This run uses the IHP SG13G2 PDK with a modified .lib file. The gates' delay, capacitance and power values were changed, so the results differ from those of the original IHP SG13G2. The other PDK files (.lef, .gds, wire RC) are unchanged.

$ cat config.mk
export PLATFORM = ihp-sg13g2
export DESIGN_NAME = signed_display_ctrl
export DESIGN_NICKNAME = d
export VERILOG_FILES = /design/src/rtl/definitions_pkg.sv /design/src/rtl/seven_seg_decoder.sv /design/src/rtl/signed_display_ctrl.sv
export SDC_FILE = /design/constraint.sdc
export NUM_CORES = 1
export LEC_CHECK = 0
export BUFFER_PORTS_ARGS = -buffer_cell sg13g2_buf_2
export CORE_MARGIN = 25
export CORE_UTILIZATION = 61
export DETAILED_ROUTE_END_ITERATION = 7
export GPL_TIMING_DRIVEN = 0
export LIB_FILES = /design/modified/sg13g2_stdcell_typ_1p20V_25C.lib
export PLACE_DENSITY = 0.82
export SLEW_MARGIN = 20
export SYNTH_ARGS = -nofsm -noshare
export SYNTH_HDL_FRONTEND = slang
export SYNTH_SLANG_ARGS = --single-unit
$ cat constraint.sdc
create_clock -name i_clk -period 1.9 [get_ports i_clk]
set_input_delay 0.095 -clock i_clk [delete_from_list [all_inputs] [get_ports i_clk]]
set_output_delay 0.095 -clock i_clk [all_outputs]
set_load 0.01 [all_outputs]
$ cat src/rtl/definitions_pkg.sv
// Shared types for the signed seven-segment display path: sample type,
// active-low segment codes, controller states and small datapath helpers.
package definitions_pkg;

    localparam int DATA_W     = 8;
    localparam int DIGIT_W    = 4;
    localparam int BCD_W      = 3 * DIGIT_W;
    localparam int NUM_DIGITS = 4;

    typedef logic signed [DATA_W-1:0] int8_t;

    // Active-low, bit order {g,f,e,d,c,b,a}
    typedef enum logic [6:0] {
        OFF   = 7'h7F,
        MINUS = 7'h3F,
        D0    = 7'h40,
        D1    = 7'h79,
        D2    = 7'h24,
        D3    = 7'h30,
        D4    = 7'h19,
        D5    = 7'h12,
        D6    = 7'h02,
        D7    = 7'h78,
        D8    = 7'h00,
        D9    = 7'h10
    } segment_e;

    typedef enum logic [1:0] {
        IDLE    = 2'd0,
        CONVERT = 2'd1,
        LATCH   = 2'd2
    } disp_state_e;

    function automatic segment_e bcd_to_seg(input logic [DIGIT_W-1:0] digit);
        segment_e seg;
        case (digit)
            4'd0:    seg = D0;
            4'd1:    seg = D1;
            4'd2:    seg = D2;
            4'd3:    seg = D3;
            4'd4:    seg = D4;
            4'd5:    seg = D5;
            4'd6:    seg = D6;
            4'd7:    seg = D7;
            4'd8:    seg = D8;
            4'd9:    seg = D9;
            default: seg = OFF;
        endcase
        return seg;
    endfunction

    // Double-dabble correction applied to one BCD nibble before each shift
    function automatic logic [DIGIT_W-1:0] dd_adjust(input logic [DIGIT_W-1:0] nibble);
        return (nibble >= 4'd5) ? nibble + 4'd3 : nibble;
    endfunction

endpackage

$ cat src/rtl/seven_seg_decoder.sv
// Combinational BCD digit to active-low segment pattern, with a blanking input
// used for leading-zero suppression.
module seven_seg_decoder
    import definitions_pkg::*;
(
    input  logic [3:0] i_bcd,
    input  logic       i_blank,
    output segment_e   o_seg
);

    always_comb begin
        o_seg = OFF;
        if (!i_blank) begin
            o_seg = bcd_to_seg(i_bcd);
        end
    end

endmodule

$ cat src/rtl/signed_display_ctrl.sv
// Accepts signed 8-bit samples, converts |x| to BCD by sequential double-dabble
// and scans sign + three digits onto a 4-digit common-anode display.
module signed_display_ctrl
    import definitions_pkg::*;
#(
    parameter int REFRESH_DIV = 50000
)
(
    input  logic       i_clk,
    input  logic       i_rst,
    input  logic [7:0] i_data,
    input  logic       i_valid,
    output logic       o_ready,
    output logic       o_done,
    output logic [3:0] o_an,
    output logic [6:0] o_seg
);

    localparam int                DIV_W     = (REFRESH_DIV > 2) ? $clog2(REFRESH_DIV) : 1;
    localparam logic [DIV_W-1:0]  DIV_LAST  = DIV_W'(REFRESH_DIV - 1);
    localparam int                SLOT_W    = $clog2(NUM_DIGITS);
    localparam int                ITER_W    = $clog2(DATA_W);
    localparam logic [ITER_W-1:0] ITER_LAST = ITER_W'(DATA_W - 1);

    disp_state_e             r_state;
    disp_state_e             w_state_next;
    logic                    r_latch_phase;
    logic                    r_sign;
    logic [DATA_W-1:0]       r_mag;
    logic [BCD_W-1:0]        r_bcd;
    logic [BCD_W-1:0]        w_bcd_adj;
    logic [ITER_W-1:0]       r_iter;
    logic                    r_done;

    logic                    r_disp_sign;
    logic                    w_disp_sign_next;
    logic [BCD_W-1:0]        r_disp_bcd;
    logic [BCD_W-1:0]        w_disp_bcd_next;

    logic [DIV_W-1:0]        r_div;
    logic [SLOT_W-1:0]       r_slot;
    logic [SLOT_W-1:0]       w_slot_next;
    logic                    w_div_wrap;
    logic [NUM_DIGITS-1:0]   r_an;
    segment_e                r_seg;
    segment_e                w_seg_next;
    segment_e                w_dec_seg;
    logic [DIGIT_W-1:0]      w_dec_bcd;
    logic                    w_dec_blank;

    logic                    w_ready;
    logic                    w_handshake;
    logic                    w_step;
    logic                    w_load;
    logic                    w_done_next;

    int8_t                   w_sample;
    logic                    w_in_sign;
    logic [DATA_W-1:0]       w_in_mag;

    // Negating -128 wraps back to 8'h80, which is exactly 128 unsigned
    assign w_sample  = int8_t'(i_data);
    assign w_in_sign = w_sample[DATA_W-1];
    assign w_in_mag  = w_in_sign ? DATA_W'(-w_sample) : DATA_W'(w_sample);

    // ---------------- FSM: state register ----------------
    always_ff @(posedge i_clk) begin
        if (i_rst) begin
            r_state <= IDLE;
        end else begin
            r_state <= w_state_next;
        end
    end

    // ---------------- FSM: next state ----------------
    always_comb begin
        w_state_next = r_state;
        case (r_state)
            IDLE:    if (w_handshake)          w_state_next = CONVERT;
            CONVERT: if (r_iter == ITER_LAST)  w_state_next = LATCH;
            LATCH:   if (r_latch_phase)        w_state_next = IDLE;
            default:                           w_state_next = IDLE;
        endcase
    end

    // ---------------- FSM: outputs ----------------
    // LATCH spans two cycles: load the display, then announce it with o_done.
    always_comb begin
        w_ready     = 1'b0;
        w_step      = 1'b0;
        w_load      = 1'b0;
        w_done_next = 1'b0;
        case (r_state)
            IDLE:    w_ready = 1'b1;
            CONVERT: w_step  = 1'b1;
            LATCH: begin
                w_load      = !r_latch_phase;
                w_done_next = r_latch_phase;
            end
            default: ;
        endcase
    end

    assign w_handshake = w_ready & i_valid;
    assign o_ready     = w_ready;
    assign o_done      = r_done;

    generate
        for (genvar gi = 0; gi < 3; gi++) begin : g_dd_adj
            assign w_bcd_adj[gi*DIGIT_W +: DIGIT_W] = dd_adjust(r_bcd[gi*DIGIT_W +: DIGIT_W]);
        end
    endgenerate

    assign w_disp_sign_next = w_load ? r_sign : r_disp_sign;
    assign w_disp_bcd_next  = w_load ? r_bcd  : r_disp_bcd;

    // ---------------- Conversion datapath and display registers ----------------
    always_ff @(posedge i_clk) begin
        if (i_rst) begin
            r_sign        <= 1'b0;
            r_mag         <= '0;
            r_bcd         <= '0;
            r_iter        <= '0;
            r_latch_phase <= 1'b0;
            r_done        <= 1'b0;
            r_disp_sign   <= 1'b0;
            r_disp_bcd    <= '0;
        end else begin
            r_done        <= w_done_next;
            r_latch_phase <= w_load;
            r_disp_sign   <= w_disp_sign_next;
            r_disp_bcd    <= w_disp_bcd_next;
            if (w_handshake) begin
                r_sign <= w_in_sign;
                r_mag  <= w_in_mag;
                r_bcd  <= '0;
                r_iter <= '0;
            end else if (w_step) begin
                {r_bcd, r_mag} <= {w_bcd_adj, r_mag} << 1;
                r_iter         <= r_iter + 1'b1;
            end
        end
    end

    // ---------------- Scanner ----------------
    assign w_div_wrap  = (r_div == DIV_LAST);
    assign w_slot_next = w_div_wrap ? r_slot + 1'b1 : r_slot;

    // Outputs are registered from next-cycle values so a LATCH edge that
    // coincides with a slot advance shows the new data on the new slot.
    always_comb begin
        w_dec_bcd   = w_disp_bcd_next[DIGIT_W-1:0];
        w_dec_blank = 1'b0;
        case (w_slot_next)
            2'd1: begin
                w_dec_bcd   = w_disp_bcd_next[2*DIGIT_W-1:DIGIT_W];
                w_dec_blank = (w_disp_bcd_next[BCD_W-1:DIGIT_W] == '0);
            end
            2'd2: begin
                w_dec_bcd   = w_disp_bcd_next[BCD_W-1:2*DIGIT_W];
                w_dec_blank = (w_disp_bcd_next[BCD_W-1:2*DIGIT_W] == '0);
            end
            default: ;
        endcase
    end

    seven_seg_decoder u_dec (
        .i_bcd   (w_dec_bcd),
        .i_blank (w_dec_blank),
        .o_seg   (w_dec_seg)
    );

    always_comb begin
        w_seg_next = w_dec_seg;
        if (w_slot_next == 2'd3) begin
            w_seg_next = w_disp_sign_next ? MINUS : OFF;
        end
    end

    always_ff @(posedge i_clk) begin
        if (i_rst) begin
            r_div  <= '0;
            r_slot <= '0;
            r_an   <= 4'b1110;
            r_seg  <= D0;
        end else begin
            r_div  <= w_div_wrap ? '0 : r_div + 1'b1;
            r_slot <= w_slot_next;
            r_an   <= ~(NUM_DIGITS'(1) << w_slot_next);
            r_seg  <= w_seg_next;
        end
    end

    assign o_an  = r_an;
    assign o_seg = r_seg;

endmodule

$ cat ihp-sg13g2_excerpts/config.mk
# Excerpt of ihp-sg13g2/config.mk
# A value set with ?= is a default, which the design's own settings replace.
export DONT_USE_CELLS += \
sg13g2_lgcp_1 \
sg13g2_sighold \
sg13g2_slgcp_1 \
sg13g2_dfrbp_2
export IO_PLACER_V ?= Metal2
export IO_PLACER_H ?= Metal3
export MIN_ROUTING_LAYER    ?= Metal2
export MAX_ROUTING_LAYER    ?= Metal5
$ cat ihp-sg13g2_excerpts/tech.lef
# Excerpt of ihp-sg13g2/lef/sg13g2_tech.lef
LAYER Metal2
  TYPE ROUTING ;
  DIRECTION VERTICAL ;
  PITCH 0.48 ;
  WIDTH 0.20 ;
END Metal2
LAYER Metal3
  TYPE ROUTING ;
  DIRECTION HORIZONTAL ;
  PITCH 0.42 ;
  WIDTH 0.20 ;
END Metal3
LAYER Metal4
  TYPE ROUTING ;
  DIRECTION VERTICAL ;
  PITCH 0.48 ;
  WIDTH 0.20 ;
END Metal4
LAYER Metal5
  TYPE ROUTING ;
  DIRECTION HORIZONTAL ;
  PITCH 0.42 ;
  WIDTH 0.20 ;
END Metal5
# Excerpt of ihp-sg13g2/lef/sg13g2_stdcell.lef
SITE CoreSite
  CLASS CORE ;
  SIZE 0.48 BY 3.78 ;
END CoreSite
$ cat ihp-sg13g2_excerpts/setRC.tcl
# Excerpt of ihp-sg13g2/setRC.tcl
# Resistance in kohm and capacitance in pF, per um of wire. Final timing uses extracted values instead.
set_layer_rc -layer Metal2 -resistance 2.53519E-03 -capacitance 1.69121E-04
set_layer_rc -layer Metal3 -resistance 1.54329E-03 -capacitance 1.82832E-04
set_layer_rc -layer Metal4 -resistance 6.31424E-04 -capacitance 1.66454E-04
set_layer_rc -layer Metal5 -resistance 6.84051E-04 -capacitance 8.57431E-05
set_wire_rc -signal -resistance 2.07259E-03 -capacitance 1.73072E-04
set_wire_rc -clock -resistance 2.48603E-03 -capacitance 1.44812E-04
$ cat ihp-sg13g2_excerpts/modified/cells.lib
/* Modified .lib (not the original IHP SG13G2 values) */
/* Excerpt of the modified library that the flow read. It holds, for a selection of cell families,
   the type with the most total area after synthesis of run 1. Some cells of the worst setup path
   after synthesis of run 1 are included. Delay tables are given for some arcs of that path, cut to
   the rows and columns near its slews and loads. Where several tables fit an arc's edges, the
   slowest sets its delay; tables that set no delay on this path are left out. Further tables are
   examples, with their first few index points only. Other cells, attributes and tables are omitted.
   */
/* /design/modified/sg13g2_stdcell_typ_1p20V_25C.lib (modified) */
library (sg13g2_stdcell_typ_1p20V_25C) {
  delay_model : table_lookup;
  capacitive_load_unit (1,pf);
  leakage_power_unit : "1pW";
  time_unit : "1ns";
  voltage_unit : "1V";
  input_threshold_pct_fall : 50;
  input_threshold_pct_rise : 50;
  nom_voltage : 1.2;
  output_threshold_pct_fall : 50;
  output_threshold_pct_rise : 50;
  slew_lower_threshold_pct_fall : 20;
  slew_lower_threshold_pct_rise : 20;
  slew_upper_threshold_pct_fall : 80;
  slew_upper_threshold_pct_rise : 80;
  power_lut_template (POWER_7x7ds1) {
    variable_1 : input_transition_time;
    variable_2 : total_output_net_capacitance;
  }
  lu_table_template (TIMING_DELAY_7x7ds1) {
    variable_1 : input_net_transition;
    variable_2 : total_output_net_capacitance;
  }
  power_lut_template (passive_POWER_7x1ds1) {
    variable_1 : input_transition_time;
  }
  cell (sg13g2_a21oi_1) {
    area : 9.072;
    cell_leakage_power : 151.11;
    pin (Y) {
      direction : "output";
      function : "!((A1*A2)+B1)";
    }
    pin (A1) {
      direction : "input";
      capacitance : 0.00304406;
    }
    pin (A2) {
      direction : "input";
      capacitance : 0.00307998;
    }
    pin (B1) {
      direction : "input";
      capacitance : 0.00290707;
    }
  }
  cell (sg13g2_a221oi_1) {
    area : 14.5152;
    pin (Y) {
      direction : "output";
      function : "!((A1*A2)+(B1*B2)+C1)";
      timing () {
        related_pin : "B2";
        timing_sense : negative_unate;
        timing_type : combinational;
        when : "(A1 * !A2 * B1 * !C1)";
        cell_fall (TIMING_DELAY_7x7ds1) {
          index_1 ("0.0186, 0.0966, 0.174");
          index_2 ("0.001, 0.0234, 0.039");
          values ( \
            "0.0458958, 0.132992, 0.192235", \
            "0.0736063, 0.16755, 0.227256", \
            "0.092391, 0.197548, 0.259492" \
          );
        }
      }
    }
    pin (A1) {
      direction : "input";
      capacitance : 0.00299622;
    }
    pin (A2) {
      direction : "input";
      capacitance : 0.00303249;
    }
    pin (B1) {
      direction : "input";
      capacitance : 0.00295378;
    }
    pin (B2) {
      direction : "input";
      capacitance : 0.0030508;
    }
    pin (C1) {
      direction : "input";
      capacitance : 0.00288446;
    }
  }
  cell (sg13g2_and2_1) {
    area : 9.072;
    cell_leakage_power : 294.485;
    pin (X) {
      direction : "output";
      function : "(A*B)";
    }
    pin (A) {
      direction : "input";
      capacitance : 0.00287309;
    }
    pin (B) {
      direction : "input";
      capacitance : 0.00286582;
    }
  }
  cell (sg13g2_and4_1) {
    area : 14.5152;
    pin (X) {
      direction : "output";
      function : "(A*B*C*D)";
      timing () {
        related_pin : "D";
        timing_sense : positive_unate;
        timing_type : combinational;
        cell_rise (TIMING_DELAY_7x7ds1) {
          index_1 ("0.0186, 0.0966");
          index_2 ("0.001, 0.0234");
          values ( \
            "0.121512, 0.193588", \
            "0.145829, 0.218238" \
          );
        }
      }
    }
    pin (A) {
      direction : "input";
      capacitance : 0.00267784;
    }
    pin (B) {
      direction : "input";
      capacitance : 0.00282024;
    }
    pin (C) {
      direction : "input";
      capacitance : 0.00281504;
    }
    pin (D) {
      direction : "input";
      capacitance : 0.00282404;
    }
  }
  cell (sg13g2_buf_1) {
    area : 7.2576;
    cell_leakage_power : 254.832;
    pin (X) {
      direction : "output";
      function : "A";
    }
    pin (A) {
      direction : "input";
      capacitance : 0.00237656;
    }
  }
  cell (sg13g2_buf_8) {
    area : 23.5872;
    pin (X) {
      direction : "output";
      function : "A";
      timing () {
        related_pin : "A";
        timing_sense : positive_unate;
        timing_type : combinational;
        cell_rise (TIMING_DELAY_7x7ds1) {
          index_1 ("0.0186, 0.0966");
          index_2 ("0.001, 0.1872");
          values ( \
            "0.0446963, 0.102969", \
            "0.0749428, 0.134156" \
          );
        }
      }
    }
    pin (A) {
      direction : "input";
      capacitance : 0.00899407;
    }
  }
  cell (sg13g2_dfrbpq_1) {
    area : 48.9888;
    cell_leakage_power : 929.139;
    pin (Q) {
      direction : "output";
      function : "IQ";
      timing () {
        related_pin : "CLK";
        timing_sense : non_unate;
        timing_type : rising_edge;
        cell_rise (TIMING_DELAY_7x7ds1) {
          index_1 ("0.0186, 0.0966, 0.174");
          index_2 ("0.001, 0.0234");
          values ( \
            "0.135991, 0.192754", \
            "0.168678, 0.225941", \
            "0.19101, 0.248168" \
          );
        }
      }
    }
    pin (CLK) {
      direction : "input";
      capacitance : 0.00276968;
      internal_power () {
        rise_power (passive_POWER_7x1ds1) {
          index_1 ("0.0186, 0.0966");
          values ( \
            "0.00574434, 0.00554346" \
          );
        }
      }
    }
    pin (D) {
      direction : "input";
      capacitance : 0.00141962;
    }
    pin (RESET_B) {
      direction : "input";
      capacitance : 0.00508666;
    }
    ff (IQ,IQN) {
      clear : "RESET_B'";
      clocked_on : "CLK";
      next_state : "D";
    }
  }
  cell (sg13g2_inv_1) {
    area : 5.4432;
    cell_leakage_power : 85.6844;
    pin (Y) {
      direction : "output";
      function : "!(A)";
      timing () {
        related_pin : "A";
        timing_sense : negative_unate;
        timing_type : combinational;
        cell_rise (TIMING_DELAY_7x7ds1) {
          index_1 ("0.0186, 0.0966");
          index_2 ("0.001, 0.0234");
          values ( \
            "0.0191252, 0.0789541", \
            "0.0370451, 0.118462" \
          );
        }
      }
    }
    pin (A) {
      direction : "input";
      capacitance : 0.00309685;
    }
  }
  cell (sg13g2_mux2_1) {
    area : 18.144;
    cell_leakage_power : 408.923;
    pin (X) {
      direction : "output";
      function : "(!S*A0)+(S*A1)";
    }
    pin (A0) {
      direction : "input";
      capacitance : 0.00305861;
    }
    pin (A1) {
      direction : "input";
      capacitance : 0.00317307;
    }
    pin (S) {
      direction : "input";
      capacitance : 0.00555534;
    }
  }
  cell (sg13g2_mux2_2) {
    area : 19.9584;
    pin (X) {
      direction : "output";
      function : "(!S*A0)+(S*A1)";
      timing () {
        related_pin : "S";
        timing_sense : negative_unate;
        timing_type : combinational;
        when : "(A0 * !A1)";
        cell_fall (TIMING_DELAY_7x7ds1) {
          index_1 ("0.0966, 0.174");
          index_2 ("0.001, 0.0468");
          values ( \
            "0.181718, 0.255833", \
            "0.201747, 0.275679" \
          );
        }
      }
    }
    pin (A0) {
      direction : "input";
      capacitance : 0.00304929;
    }
    pin (A1) {
      direction : "input";
      capacitance : 0.0031628;
    }
    pin (S) {
      direction : "input";
      capacitance : 0.0055464;
    }
  }
  cell (sg13g2_nand2_1) {
    area : 7.2576;
    cell_leakage_power : 154.367;
    pin (Y) {
      direction : "output";
      function : "!(A*B)";
    }
    pin (A) {
      direction : "input";
      capacitance : 0.0026262;
    }
    pin (B) {
      direction : "input";
      capacitance : 0.00271009;
    }
  }
  cell (sg13g2_nand3_1) {
    area : 9.072;
    pin (Y) {
      direction : "output";
      function : "!(A*B*C)";
      timing () {
        related_pin : "A";
        timing_sense : negative_unate;
        timing_type : combinational;
        cell_fall (TIMING_DELAY_7x7ds1) {
          index_1 ("0.0186, 0.0966, 0.174");
          index_2 ("0.001, 0.0234");
          values ( \
            "0.0351437, 0.144194", \
            "0.0555365, 0.173665", \
            "0.0685066, 0.201863" \
          );
        }
      }
    }
    pin (A) {
      direction : "input";
      capacitance : 0.00262059;
    }
    pin (B) {
      direction : "input";
      capacitance : 0.00273864;
    }
    pin (C) {
      direction : "input";
      capacitance : 0.00271104;
    }
  }
  cell (sg13g2_nor2_1) {
    area : 7.2576;
    cell_leakage_power : 139.311;
    pin (Y) {
      direction : "output";
      function : "!(A+B)";
      internal_power () {
        related_pin : "B";
        rise_power (POWER_7x7ds1) {
          index_1 ("0.0186, 0.0966");
          index_2 ("0.001, 0.0234, 0.039");
          values ( \
            "0.00161027, 0.00191146, 0.00191327", \
            "0.00155014, 0.00172886, 0.00175447" \
          );
        }
      }
    }
    pin (A) {
      direction : "input";
      capacitance : 0.00282783;
    }
    pin (B) {
      direction : "input";
      capacitance : 0.00271473;
    }
  }
  cell (sg13g2_nor2_2) {
    area : 10.8864;
    pin (Y) {
      direction : "output";
      function : "!(A+B)";
      timing () {
        related_pin : "B";
        timing_sense : negative_unate;
        timing_type : combinational;
        cell_rise (TIMING_DELAY_7x7ds1) {
          index_1 ("0.0186, 0.0966");
          index_2 ("0.001, 0.0234, 0.039");
          values ( \
            "0.0282654, 0.0903787, 0.131927", \
            "0.0469423, 0.12125, 0.163732" \
          );
        }
      }
    }
    pin (A) {
      direction : "input";
      capacitance : 0.00539709;
    }
    pin (B) {
      direction : "input";
      capacitance : 0.00521202;
    }
  }
  cell (sg13g2_o21ai_1) {
    area : 9.072;
    cell_leakage_power : 203.89;
    pin (Y) {
      direction : "output";
      function : "!((A1+A2)*B1)";
      timing () {
        related_pin : "A2";
        timing_sense : negative_unate;
        timing_type : combinational;
        cell_rise (TIMING_DELAY_7x7ds1) {
          index_1 ("0.0186, 0.0966");
          index_2 ("0.001, 0.0234");
          values ( \
            "0.0619928, 0.229346", \
            "0.0931712, 0.267112" \
          );
        }
      }
    }
    pin (A1) {
      direction : "input";
      capacitance : 0.0034727;
    }
    pin (A2) {
      direction : "input";
      capacitance : 0.00344082;
    }
    pin (B1) {
      direction : "input";
      capacitance : 0.00330592;
    }
  }
  cell (sg13g2_or2_1) {
    area : 9.072;
    cell_leakage_power : 206.811;
    pin (X) {
      direction : "output";
      function : "(A+B)";
      timing () {
        related_pin : "A";
        timing_sense : positive_unate;
        timing_type : combinational;
        cell_rise (TIMING_DELAY_7x7ds1) {
          index_1 ("0.0186, 0.0966, 0.174");
          index_2 ("0.001, 0.0234");
          values ( \
            "0.0721494, 0.156596", \
            "0.119719, 0.204836", \
            "0.150396, 0.236626" \
          );
        }
      }
    }
    pin (A) {
      direction : "input";
      capacitance : 0.00259219;
    }
    pin (B) {
      direction : "input";
      capacitance : 0.00241198;
    }
  }
  cell (sg13g2_tiehi) {
    area : 7.2576;
    cell_leakage_power : 67.3567;
    pin (L_HI) {
      direction : "output";
      function : "1";
    }
  }
  cell (sg13g2_xnor2_1) {
    area : 14.5152;
    cell_leakage_power : 247.354;
    pin (Y) {
      direction : "output";
      function : "!(A^B)";
      timing () {
        related_pin : "A";
        timing_sense : non_unate;
        timing_type : combinational;
        cell_rise (TIMING_DELAY_7x7ds1) {
          index_1 ("0.0186, 0.0966");
          index_2 ("0.001, 0.0234");
          values ( \
            "0.0625555, 0.214377", \
            "0.0942285, 0.25137" \
          );
        }
      }
      internal_power () {
        related_pin : "B";
        rise_power (POWER_7x7ds1) {
          index_1 ("0.0186, 0.0966");
          index_2 ("0.001, 0.0234, 0.039");
          values ( \
            "0.00652282, 0.00649571, 0.00634773", \
            "0.00624633, 0.0063756, 0.00634418" \
          );
        }
      }
    }
    pin (A) {
      direction : "input";
      capacitance : 0.00505961;
    }
    pin (B) {
      direction : "input";
      capacitance : 0.00457948;
    }
  }
}
(results with the modified .lib)
The excerpt's cells in the synthesized netlist of run 1

Instances and area:

| library cell                  | count | area (µm²) |
|---|---|---|
| dfrbpq_1                      | 70    | 3429.2 |
| nor2_1                        | 52    | 377.4 |
| xnor2_1                       | 20    | 290.3 |
| a21oi_1                       | 30    | 272.2 |
| nand2_1                       | 37    | 268.5 |
| a221oi_1                      | 18    | 261.3 |
| o21ai_1                       | 22    | 199.6 |
| and2_1                        | 17    | 154.2 |
| nand3_1                       | 16    | 145.2 |
| buf_1                         | 18    | 130.6 |
| mux2_1                        | 6     | 108.9 |
| inv_1                         | 16    | 87.1 |
| and4_1                        | 5     | 72.6 |
| buf_8                         | 3     | 70.8 |
| nor2_2                        | 5     | 54.4 |
| or2_1                         | 6     | 54.4 |
| mux2_2                        | 1     | 20.0 |
| tiehi                         | 1     | 7.3 |
| types not in the excerpt (17) | 105   | 1175.3 |
| total                         | 448   | 7179.1 |

Slew, load and delay along the worst setup path after synthesis of run 1

OpenSTA, ideal clock, no wires.

Path type: flip-flop to flip-flop
Launch clock arrival: 0.0000 ns

Arcs:

| library cell | timing arc | transitions  | input transition (ns) | fanout | output load (pF) | cell delay (ns) |
|---|---|---|---|---|---|---|
| dfrbpq_1     | CLK -> Q   | rise -> rise | 0.0000                | 5      | 0.0159           | 0.1659 |
| and4_1       | D -> X     | rise -> rise | 0.0648                | 1      | 0.0091           | 0.1622 |
| buf_8        | A -> X     | rise -> rise | 0.0543                | 6      | 0.0186           | 0.0641 |
| nand3_1      | A -> Y     | rise -> fall | 0.0196                | 3      | 0.0109           | 0.0835 |
| nor2_2       | B -> Y     | fall -> rise | 0.0922                | 8      | 0.0269           | 0.1290 |
| mux2_2       | S -> X     | rise -> fall | 0.1225                | 2      | 0.0056           | 0.1958 |
| a221oi_1     | B2 -> Y    | fall -> rise | 0.0384                | 1      | 0.0040           | 0.1306 |
| buf_4        | A -> X     | rise -> rise | 0.1112                | 9      | 0.0262           | 0.1114 |
| a221oi_1     | B2 -> Y    | rise -> fall | 0.0372                | 1      | 0.0032           | 0.0614 |
| o21ai_1      | A2 -> Y    | fall -> rise | 0.0639                | 1      | 0.0029           | 0.0948 |
| and2_1       | B -> X     | rise -> rise | 0.0765                | 1      | 0.0014           | 0.0827 |

Arrival: 1.2814 ns
Data required time: 1.7994 ns
Slack: 0.5179 ns

(results with the modified .lib)
==> key figures, run 1 <==
Outcome
  • Status: finished with violations
  • Failing checks: max-fanout violations

Logic synthesis
  • Avg Cell Area, Syn: 16.0 um2
  • Synth Register Bits: 70
  • Unique masters post-synth: 35
  • Synth Flop Type: dfrbpq_1
  • Seq/Total Area, Yosys: roughly 48%
  • Most common cell in the synthesized netlist: dfrbpq_1
  • Cells after Synth: roughly 450
  • Largest area contributor in the netlist: dfrbpq_1
  • Top-area cell type share of the netlist area: about 48%
  • Synth warn: 1
  • Syn Std Cell Area: around 0.0072 mm2
  • Post-synth top cells: 70 x dfrbpq_1, 52 x nor2_1, 37 x nand2_1
  • Synth area leaders: dfrbpq_1 48%, nor2_1 5.3%, xnor2_1 4.0%, a21oi_1 3.8%, nand2_1 3.7%

Setup path
  • Slowest stage cell, crit path: a221oi_1
  • Worst EP arrival: roughly 1900 ps
  • CP Cell Sequence: buf_2 > buf_1 > inv_2 > nand2_2 > buf_4 > buf_1 > a221oi_1 > nor2b_1 > a221oi_1 > buf_4 > and3_1 > o21ai_1 > a21oi_1
  • Worst reg2reg startpoint: r_latch_phase$_SDFF_PP0_
  • Crit Path Category: reg -> reg
  • Buf+Inv Stages, Crit Path: 6
  • CP delay by family, top: buffers and inverters
  • Worst-path fanout max: 8
  • RR Endpoint: o_seg[3]$_SDFF_PP0_
  • Slowest cell delay on critical path: about 220 ps
  • R2R Setup Slk: 190 ps
  • Worst path required time: 2060 ps
  • Crit end category: flip-flop
  • FF-to-FF path depth: 13
  • CP startpoint kind: flip-flop

Power and ir drop
  • Leak: around 340 nW
  • Maximum vdd drop: 2.66 mV
  • Power per Cell Area: about 240 mW/mm2

GRT
  • Initial antenna violation count: 0
  • Total gr overflow: 0
  • First-pass GRT wire length: 21000 um
  • GRT Resource Usage Total: approximately 7.1%
  • Vias in the first global route: 3386
  • Pin count of the biggest net entering global routing: 17

Layout
  • Ratio of cells with drive above 1 in the final layout: ~13%
  • Area Growth Syn to Fin: 18.9%
  • Diode count: 0
  • Finished Cell Area: 0.00853 mm2
  • Layout fillers: between 500 and 600
  • # nets final: 590

Die
  • Initial core utilization: 62.8%
  • Num ports: 24
  • Chip Width: about 160 um
  • Die footprint: roughly 0.025 mm2
  • Core Area: approximately 0.011 mm2
  • Tapcell Cnt: 0
  • Row Count: 28
  • Die Ht: roughly 160 um

Clocking
  • Latest clock arrival within the worst-skew pair: approximately 270 ps
  • Num CTS Buffers: 17
  • CTS Buffer Depth: 2
  • Reg clk slew, reported paths: roughly 30 ps
  • CTS tree: done
  • # clock sinks: 70
  • H-tree depth: 4
  • Root Buffer: buf_4

Timing
  • Layout Skew: between 6 and 7 ps
  • Post-route setup TNS: 0 ps
  • Fin crit period: between 1500 and 2000 ps
  • Period utilization: between 90% and 100%
  • Max-fanout violation count: 1
  • Slew headroom: approximately nine tenths
  • Slew @ Worst Pin: approximately 230 ps
  • Fmax: 584 MHz
  • Max Slew Vio Count: 0
  • RSZ-0062 raised after global routing: false
  • Setup violations, final: 0
  • Final Hold Viols: 0

Place
  • GP Congestion: approximately 0.46
  • Placed wire-length estimate: approximately 9900 um
  • Post-DP Area: 0.00802 mm2
  • PortBufs: 22

Drt
  • ANT nets after route: 0
  • Post-route DRC: 0
  • Drt first pass iters: 4
  • WL/cell: between 20 and 25 um
  • Drt total wl: between 10000 and 15000 um
  • DR iter-0 viols: 284
  • Post-DR vias/cell: a little under 6
  • Via count: 3458

Worst hold path
  • Min-delay worst type: in -> reg
  • Hold Crit Depth: 3
  • Hold-critical path endpoint: r_mag[7]$_SDFFE_PP0P_
  • Worst hold start: i_data[6]

Run
  • Max-cap violations: 0
==> cells in the final DEF, fill, tap and decap left out, types with 16 or more instances in the layout <==
cell type,count
a221oi_1,18
xnor2_1,20
buf_1,37
nand2_1,37
tiehi,70
nor2_1,52
and2_1,17
dfrbpq_1,70
buf_8,19
o21ai_1,22
nand3_1,16
nor3_1,16
inv_1,16
buf_2,37
a21oi_1,30
==> flip-flops by register name, summed over array words and instances, names as in the netlist, 2 cells and up <==
register / cells
o_an: 4
r_bcd: 12
r_disp_bcd: 12
o_seg: 7
r_iter: 3
r_state: 2
r_slot: 2
r_div: 16
r_mag: 8
==> through the flow <==
| step | total power, mW | hold slack (ps) | setup slack, ps | cells | util [%] |
|---|---|---|---|---|---|
| global route | 2.16 | 23.5 | 85.1 | 587 | 74.7 |
| finish | 2.06 | 21.7 | 188 | 587 | 74.7 |
| detailed placement | 1.19 | 243 | 226 | 558 | 70.1 |
| floorplan | 1.15 | 150 | 518 | 517 | - |
| global placement | 1.18 | 242 | 360 | 539 | 68.9 |
| CTS | 2.08 | 6.90 | 211 | 587 | 74.7 |
==> metal layers <==
metal | global-route usage [%] | part of all wire (%) | vias to the layer above | routed length [um]
Metal1 | - | - | 1805 | -
Metal2 | 18.6 | 54 | 1547 | 6770
Metal3 | 10.7 | 42 | 106 | 5340
Metal4 | 0.123 | 4.2 | 0 | 532
Metal5 | 0 | 0 | - | 0
==> cell families (layout without fill, tap and decap cells) <==
logic type	count (synthesis)	count (layout)	share of synthesized area, %
xor+xnor	29	29	5.86
buf+inv	50	120	6.17
other cells	1	70	0.101
flops	70	70	47.8
mux	7	7	1.79
simple gates	200	200	24.6
compound gates	91	91	13.7
==> report_power, final <==
group / total, mW / switching (mW) / internal, mW
combinational: 0.123 / 0.0894 / 0.0340
clock: 0.872 / 0.419 / 0.453
sequential: 1.07 / 0.0151 / 1.05
==> repair_timing <==
action                    4_1_cts  5_1_grt
hold endpoints to repair        3        0
hold buffers                    2        0
setup buffers                   0        0
gates resized for setup         0        0
==> how the worst max path moves through the flow <==
| stage | end | slack [ps] | cells after the start | start |
|---|---|---|---|---|
| 2_1_floorplan | o_seg[2]$_SDFF_PP0_ | 520 | 10 | r_div[0]$_SDFF_PP0_ |
| 3_3_place_gp | o_seg[3]$_SDFF_PP0_ | 360 | 10 | r_div[0]$_SDFF_PP0_ |
| 3_5_place_dp | o_seg[3]$_SDFF_PP0_ | 230 | 14 | r_div[0]$_SDFF_PP0_ |
| 4_1_cts | o_seg[3]$_SDFF_PP0_ | 210 | 13 | r_latch_phase$_SDFF_PP0_ |
| 5_1_grt | o_seg[3]$_SDFF_PP0_ | 90 | 13 | r_latch_phase$_SDFF_PP0_ |
| 6_report | o_seg[3]$_SDFF_PP0_ | 190 | 13 | r_latch_phase$_SDFF_PP0_ |
==> tightest hold or removal path, stage by stage <==
cell,delay (ps)
buf_2,50
nand3b_1,60
a221oi_1,50
==> area by class of cell <==
| type | count | area [um2] | area share [%] |
|---|---|---|---|
| plain buffers | 33 | 348 | 4.08 |
| clock buffers | 27 | 483 | 5.66 |
| inverters | 17 | 94.3 | 1.11 |
| multi-input cells | 327 | 3300 | 38.7 |
| flip-flops and latches | 70 | 3430 | 40.2 |
| tie cells | 70 | 508 | 5.95 |
| repair buffers | 43 | 370 | 4.34 |
No activity file was read; power rests on OpenSTA's default activity.
==> inputs of run 2 (changes only) <==
==> constraint.sdc (replaced) <==
create_clock -name i_clk -period 1.9 [get_ports i_clk]
set_input_delay 0.57 -clock i_clk [delete_from_list [all_inputs] [get_ports i_clk]]
set_output_delay 0.57 -clock i_clk [all_outputs]
set_load 0.01 [all_outputs]
(results with the modified .lib)
==> key figures, run 2 (same netlist as run 1, synthesis figures left out) <==
Timing
  • Final Hold Viols: 0 (unchanged)
  • Slew @ Worst Pin: 218 ps (-7.31 ps)
  • Worst Hold Slack: 255 ps (+233 ps)
  • Period utilization: 89.8% (-0.27 points)
  • Fmax: 586 MHz (+0.31%)
  • Max-fanout violation count: 1 (unchanged)
  • Setup violations, final: 0 (unchanged)
  • Post-route setup TNS: 0 ps (unchanged)
  • Fin crit period: 1710 ps (-5.21 ps)
  • RSZ-0062 raised after global routing: false
  • Slew headroom: 91.3% (+0.29 points)
  • Max Slew Vio Count: 0 (unchanged)
  • Layout Skew: 7.19 ps (+0.323 ps)

GRT
  • Total gr overflow: 0 (unchanged)
  • Pin count of the biggest net entering global routing: 17 (unchanged)
  • First-pass GRT wire length: 21000 um (-0.30%)
  • GRT Resource Usage Total: 7.08% (-0.027 points)
  • Initial antenna violation count: 0 (unchanged)
  • Vias in the first global route: 3377 (-0.27%)

Drt
  • WL/cell: 21.5 um (about the same)
  • Drt first pass iters: 5 (+1)
  • Drt total wl: 12600 um (-0.34%)
  • DR iter-0 viols: 258 (-9.2%)
  • Post-route DRC: 0 (unchanged)
  • Post-DR vias/cell: 5.91 (+0.37%)
  • ANT nets after route: 0 (unchanged)
  • Via count: 3459 (+0.029%)

Layout
  • Final Util: 74.4% (-0.29 points)
  • Max FFs per register: 16 (unchanged)
  • Layout fillers: 519 (+1.2%)
  • Fin cells: 585 (-0.34%)
  • Most frequent cells in the layout: 70 x dfrbpq_1, 70 x tiehi, 52 x nor2_1
  • Area Growth Syn to Fin: 18.4%
  • # nets final: 588 (-0.34%)
  • Ratio of cells with drive above 1 in the final layout: 13.0% (+0.044 points)
  • Top flop regs: r_div: 16 flops, r_bcd: 12 flops, r_disp_bcd: 12 flops
  • Diode count: 0 (unchanged)
  • Most flops, register: r_div

Power and ir drop
  • Power per Cell Area: 242 mW/mm2 (+0.30%)
  • Maximum vdd drop: 2.63 mV (-1.1%)
  • NetSw: 0.523 mW (about the same)
  • Clock share of power: 42.3% (about the same)
  • Sw Share: 25.4% (about the same)
  • Combinational fraction of design power: 5.9% (about the same)
  • Internal power: 1.54 mW (about the same)
  • Leak: 337 nW (about the same)
  • Seq pwr share: 51.8% (about the same)

Setup path
  • Worst path required time: 2060 ps (about the same)
  • Crit end category: flip-flop
  • Worst-path fanout max: 8 (unchanged)
  • Worst EP arrival: 1870 ps (about the same)
  • Crit Path Category: reg -> reg
  • CP startpoint kind: flip-flop

Clocking
  • Setup bufs post-CTS: 0 (unchanged)
  • Post_cts resized: 0 (unchanged)
  • Num CTS Buffers: 17 (unchanged)
  • CTS tree: done
  • Latest clock arrival within the worst-skew pair: 270 ps (about the same)
  • Reg clk slew, reported paths: 20 ps (about the same)
  • Root Buffer: buf_4
  • H-tree depth: 4 (unchanged)
  • # clock sinks: 70 (unchanged)
  • CTS Buffer Depth: 2 (unchanged)
  • CTS hold repair buffers: 0 (-2)

Outcome
  • Failing checks: max-fanout violations
  • Status: finished with violations

Worst hold path
  • Min-delay worst type: reg -> reg

Place
  • GP Congestion: 0.465 (unchanged)
  • Placed wire-length estimate: 9870 um (unchanged)
  • PortBufs: 22 (unchanged)
  • DP Cell Count: 558 (unchanged)

Die
  • Initial core utilization: 62.8% (unchanged)
  • Core Area: 0.0114 mm2 (unchanged)
  • Die Ht: 158 um (unchanged)
  • Row Count: 28 (unchanged)
  • Chip Width: 158 um (unchanged)
  • Die footprint: 0.0251 mm2 (unchanged)
  • Num ports: 24 (unchanged)
  • Tapcell Cnt: 0 (unchanged)

Run
  • Max-cap violations: 0 (unchanged)
run 2: changes by cell type in the layout (fill, tap and decap cells not counted):
cell           previous run  this run
dlygate4sd3_1             2         0
run 2: routing by layer:
| metal | GRT usage [%] | wire length (um) | vias up |
|---|---|---|---|
| Metal5 | 0 | 5 | - |
| Metal4 | 0.123 | 508 | 2 |
| Metal3 | 10.7 | 5320 | 101 |
| Metal2 | 18.4 | 6770 | 1555 |
| Metal1 | - | - | 1801 |
run 2: metrics by stage:
stage               power, mW  instance area [um2]  setup WS, ps
floorplan                1.15                 7680           518
global placement         1.18                 7880           360
detailed placement       1.19                 8020           226
CTS                      2.07                 8500           211
global route             2.16                 8500          85.1
finish                   2.06                 8500           194
run 2: path summary, 6_finish.rpt:
check | from | to | slack [ps] | cells after the start
min reg2reg | r_sign$_SDFFE_PP0P_ | r_sign$_SDFFE_PP0P_ | 260 | 2
min | r_sign$_SDFFE_PP0P_ | r_sign$_SDFFE_PP0P_ | 260 | 2
max reg2reg | r_latch_phase$_SDFF_PP0_ | o_seg[3]$_SDFF_PP0_ | 190 | 13
max | r_latch_phase$_SDFF_PP0_ | o_seg[3]$_SDFF_PP0_ | 190 | 13
run 2: layout make-up:
class | instances | area (um2) | share of cell area (%)
repair buffers | 41 | 337 | 3.97
inverters | 17 | 94.3 | 1.11
flip-flops and latches | 70 | 3430 | 40.3
plain buffers | 33 | 348 | 4.10
tie cells | 70 | 508 | 5.98
multi-input cells | 327 | 3300 | 38.8
clock buffers | 27 | 483 | 5.68
run 2: power groups by stage:
stage,combinational [mW],sequential (mW),clock [mW]
3_3_place_gp,0.108,1.07,0
6_report,0.122,1.07,0.872
4_1_cts,0.119,1.07,0.890
2_1_floorplan,0.0799,1.07,0
3_5_place_dp,0.118,1.07,0
5_1_grt,0.142,1.07,0.949
run 2: worst max-delay path, cell delays in order, from the launching register on:
cell	delay, ps
dfrbpq_1	140
buf_2	70
buf_1	120
inv_2	110
nand2_2	100
buf_4	80
buf_1	120
a221oi_1	220
nor2b_1	80
a221oi_1	160
buf_4	120
and3_1	130
o21ai_1	80
a21oi_1	70
==> inputs of run 3 (changes only) <==
--- a/config.mk
+++ b/config.mk
@@ -8,8 +8,9 @@
 export BUFFER_PORTS_ARGS = -buffer_cell sg13g2_buf_2
 export CORE_MARGIN = 25
 export CORE_UTILIZATION = 61
+export CTS_BUF_LIST = sg13g2_buf_4 sg13g2_buf_8
 export DETAILED_ROUTE_END_ITERATION = 7
-export GPL_TIMING_DRIVEN = 0
+export GPL_TIMING_DRIVEN = 1
 export LIB_FILES = /design/modified/sg13g2_stdcell_typ_1p20V_25C.lib
 export PLACE_DENSITY = 0.82
 export SLEW_MARGIN = 20
(results with the modified .lib)
==> key figures, run 3 (same netlist as run 1, synthesis figures left out) <==
Die
  • Num ports: 24 (unchanged)
  • Row Count: 28 (unchanged)
  • Die Ht: 158 um (unchanged)
  • Core Area: 0.0114 mm2 (unchanged)
  • Chip Width: 158 um (unchanged)
  • Tapcell Cnt: 0 (unchanged)
  • Initial core utilization: 62.8% (unchanged)
  • Die footprint: 0.0251 mm2 (unchanged)

Setup path
  • CP dominant cell by count: buf_1
  • Crit path launch: r_div[0]$_SDFF_PP0_
  • Worst path required time: 2060 ps (about the same)
  • CP Cell Sequence: and4_1 > and3_1 > buf_1 > buf_1 > nand4_1 > nor2b_1 > a221oi_1 > buf_1 > inv_1 > a221oi_1 > a21oi_1
  • Slowest cell delay on critical path: 220 ps (about the same)
  • Crit Path Category: reg -> reg
  • Crit end category: flip-flop
  • Worst-path fanout max: 8 (unchanged)
  • CP delay by family, top: simple AND/OR/NAND/NOR gates
  • Worst EP arrival: 1850 ps (-20 ps)
  • Buf+Inv Stages, Crit Path: 4 (-2)
  • FF-to-FF path depth: 11 (-2)
  • Worst reg2reg startpoint: r_div[0]$_SDFF_PP0_
  • Critical path depth in cells: 11 (-2)
  • Slowest stage cell, crit path: and4_1
  • CP startpoint kind: flip-flop

Drt
  • DR iter-0 viols: 274 (+6.2%)
  • Post-route DRC: 0 (unchanged)
  • ANT nets after route: 0 (unchanged)
  • WL/cell: 20.7 um (-4.0%)
  • Drt total wl: 11600 um (-8.3%)
  • Post-DR vias/cell: 5.87 (-0.70%)
  • Drt first pass iters: 4 (-1)
  • Via count: 3282 (-5.1%)

Clocking
  • H-tree depth: 4 (unchanged)
  • CTS tree: done
  • Reg clk slew, reported paths: 20 ps (about the same)
  • CTS hold repair buffers: 0 (unchanged)
  • CTS Buffer Depth: 2 (unchanged)
  • Num CTS Buffers: 17 (unchanged)
  • Root Buffer: buf_4
  • # clock sinks: 70 (unchanged)
  • Setup bufs post-CTS: 0 (unchanged)
  • Latest clock arrival within the worst-skew pair: 260 ps (about the same)
  • Post_cts resized: 0 (unchanged)

Timing
  • Post-route setup TNS: 0 ps (unchanged)
  • Layout Skew: 2.61 ps (-4.58 ps)
  • Period utilization: 89.3% (-0.53 points)
  • Slew headroom: 88.8% (-2.5 points)
  • Final Hold Viols: 0 (unchanged)
  • Fin crit period: 1700 ps (-10.1 ps)
  • Fmax: 589 MHz (+0.59%)
  • Slew @ Worst Pin: 281 ps (+62.4 ps)
  • RSZ-0062 raised after global routing: false
  • Max Slew Vio Count: 0 (unchanged)
  • Setup violations, final: 0 (unchanged)
  • Max-fanout violation count: 1 (unchanged)

Layout
  • Most flops, register: r_div
  • Diode count: 0 (unchanged)
  • Most frequent cells in the layout: 70 x dfrbpq_1, 70 x tiehi, 52 x nor2_1
  • Area Growth Syn to Fin: 13.8%
  • Fin cells: 559 (-4.4%)
  • # nets final: 562 (-4.4%)
  • Top flop regs: r_div: 16 flops, r_bcd: 12 flops, r_disp_bcd: 12 flops
  • Max FFs per register: 16 (unchanged)
  • Ratio of cells with drive above 1 in the final layout: 9.66% (-3.3 points)

GRT
  • Total gr overflow: 0 (unchanged)
  • Initial antenna violation count: 0 (unchanged)
  • GRT Resource Usage Total: 6.54% (-0.54 points)
  • First-pass GRT wire length: 19600 um (-6.3%)
  • Vias in the first global route: 3346 (-0.92%)
  • Pin count of the biggest net entering global routing: 17 (unchanged)

Outcome
  • Failing checks: max-fanout violations
  • Status: finished with violations

Worst hold path
  • Worst hold start: r_mag[0]$_SDFFE_PP0P_
  • Min-delay worst type: reg -> reg
  • Hold Crit Depth: 2 (unchanged)

Power and ir drop
  • Power per Cell Area: 243 mW/mm2 (+0.23%)
  • Maximum vdd drop: 3.58 mV (+36%)
  • Leak: 343 nW (+1.7%)

Place
  • PortBufs: 23 (+4.5%)
  • GP Congestion: 0.465 (+0.11%)
  • DP Cell Count: 532 (-4.7%)
  • Placed wire-length estimate: 8870 um (-10%)

Run
  • Max-cap violations: 0 (unchanged)
## run 3: final timing paths
kind / slack (ps) / end
setup / recovery: 200 / o_seg[3]$_SDFF_PP0_
hold / removal: 260 / r_mag[0]$_SDFFE_PP0P_
setup reg to reg: 200 / o_seg[3]$_SDFF_PP0_
hold reg to reg: 260 / r_mag[0]$_SDFFE_PP0P_
## run 3: where the power goes
part	internal, mW	switching, mW	total [mW]
Clock	0.402	0.408	0.810
Sequential	1.05	0.0174	1.07
Combinational	0.0294	0.0769	0.106
## run 3: tightest hold or removal path, delay by kind of cell, from the launching register on
| kind | cells | cell delay [ps] |
|---|---|---|
| flops | 1 | 150 |
| compound gates | 1 | 50 |
| simple gates | 1 | 30 |
## run 3: metrics by stage
stage                     hold WS, ps  instance area (um2)  worst slack (ps)  total power, mW  utilization [%]
final                             263                 8170               204             1.99             71.5
after global routing              270                 8170              29.7             2.09             71.5
after CTS                         263                 8170               189             2.01             71.5
after detailed placement          257                 7720               194             1.18             67.6
after global placement            245                 7720               268             1.18             67.6
after floorplan                   234                 7680               518             1.15                -
## run 3: cell type report
cell class              count  area [um2]
repair buffers             48         392
tie cells                  70         508
clock inverters            10        54.4
fillers                   545        3260
inverters                  17        94.3
multi-input cells         327        3300
flip-flops and latches     70        3430
clock buffers              17         392
## run 3: layer usage
metal   track usage [%]  wire length (um)  part of all wire, %  up-vias
Metal1                -                 -                    -     1753
Metal3             9.40              4550                   39      106
Metal4                0               622                  5.4        2
Metal5                0                 3                0.026        -
Metal2             17.7              6380                   55     1421
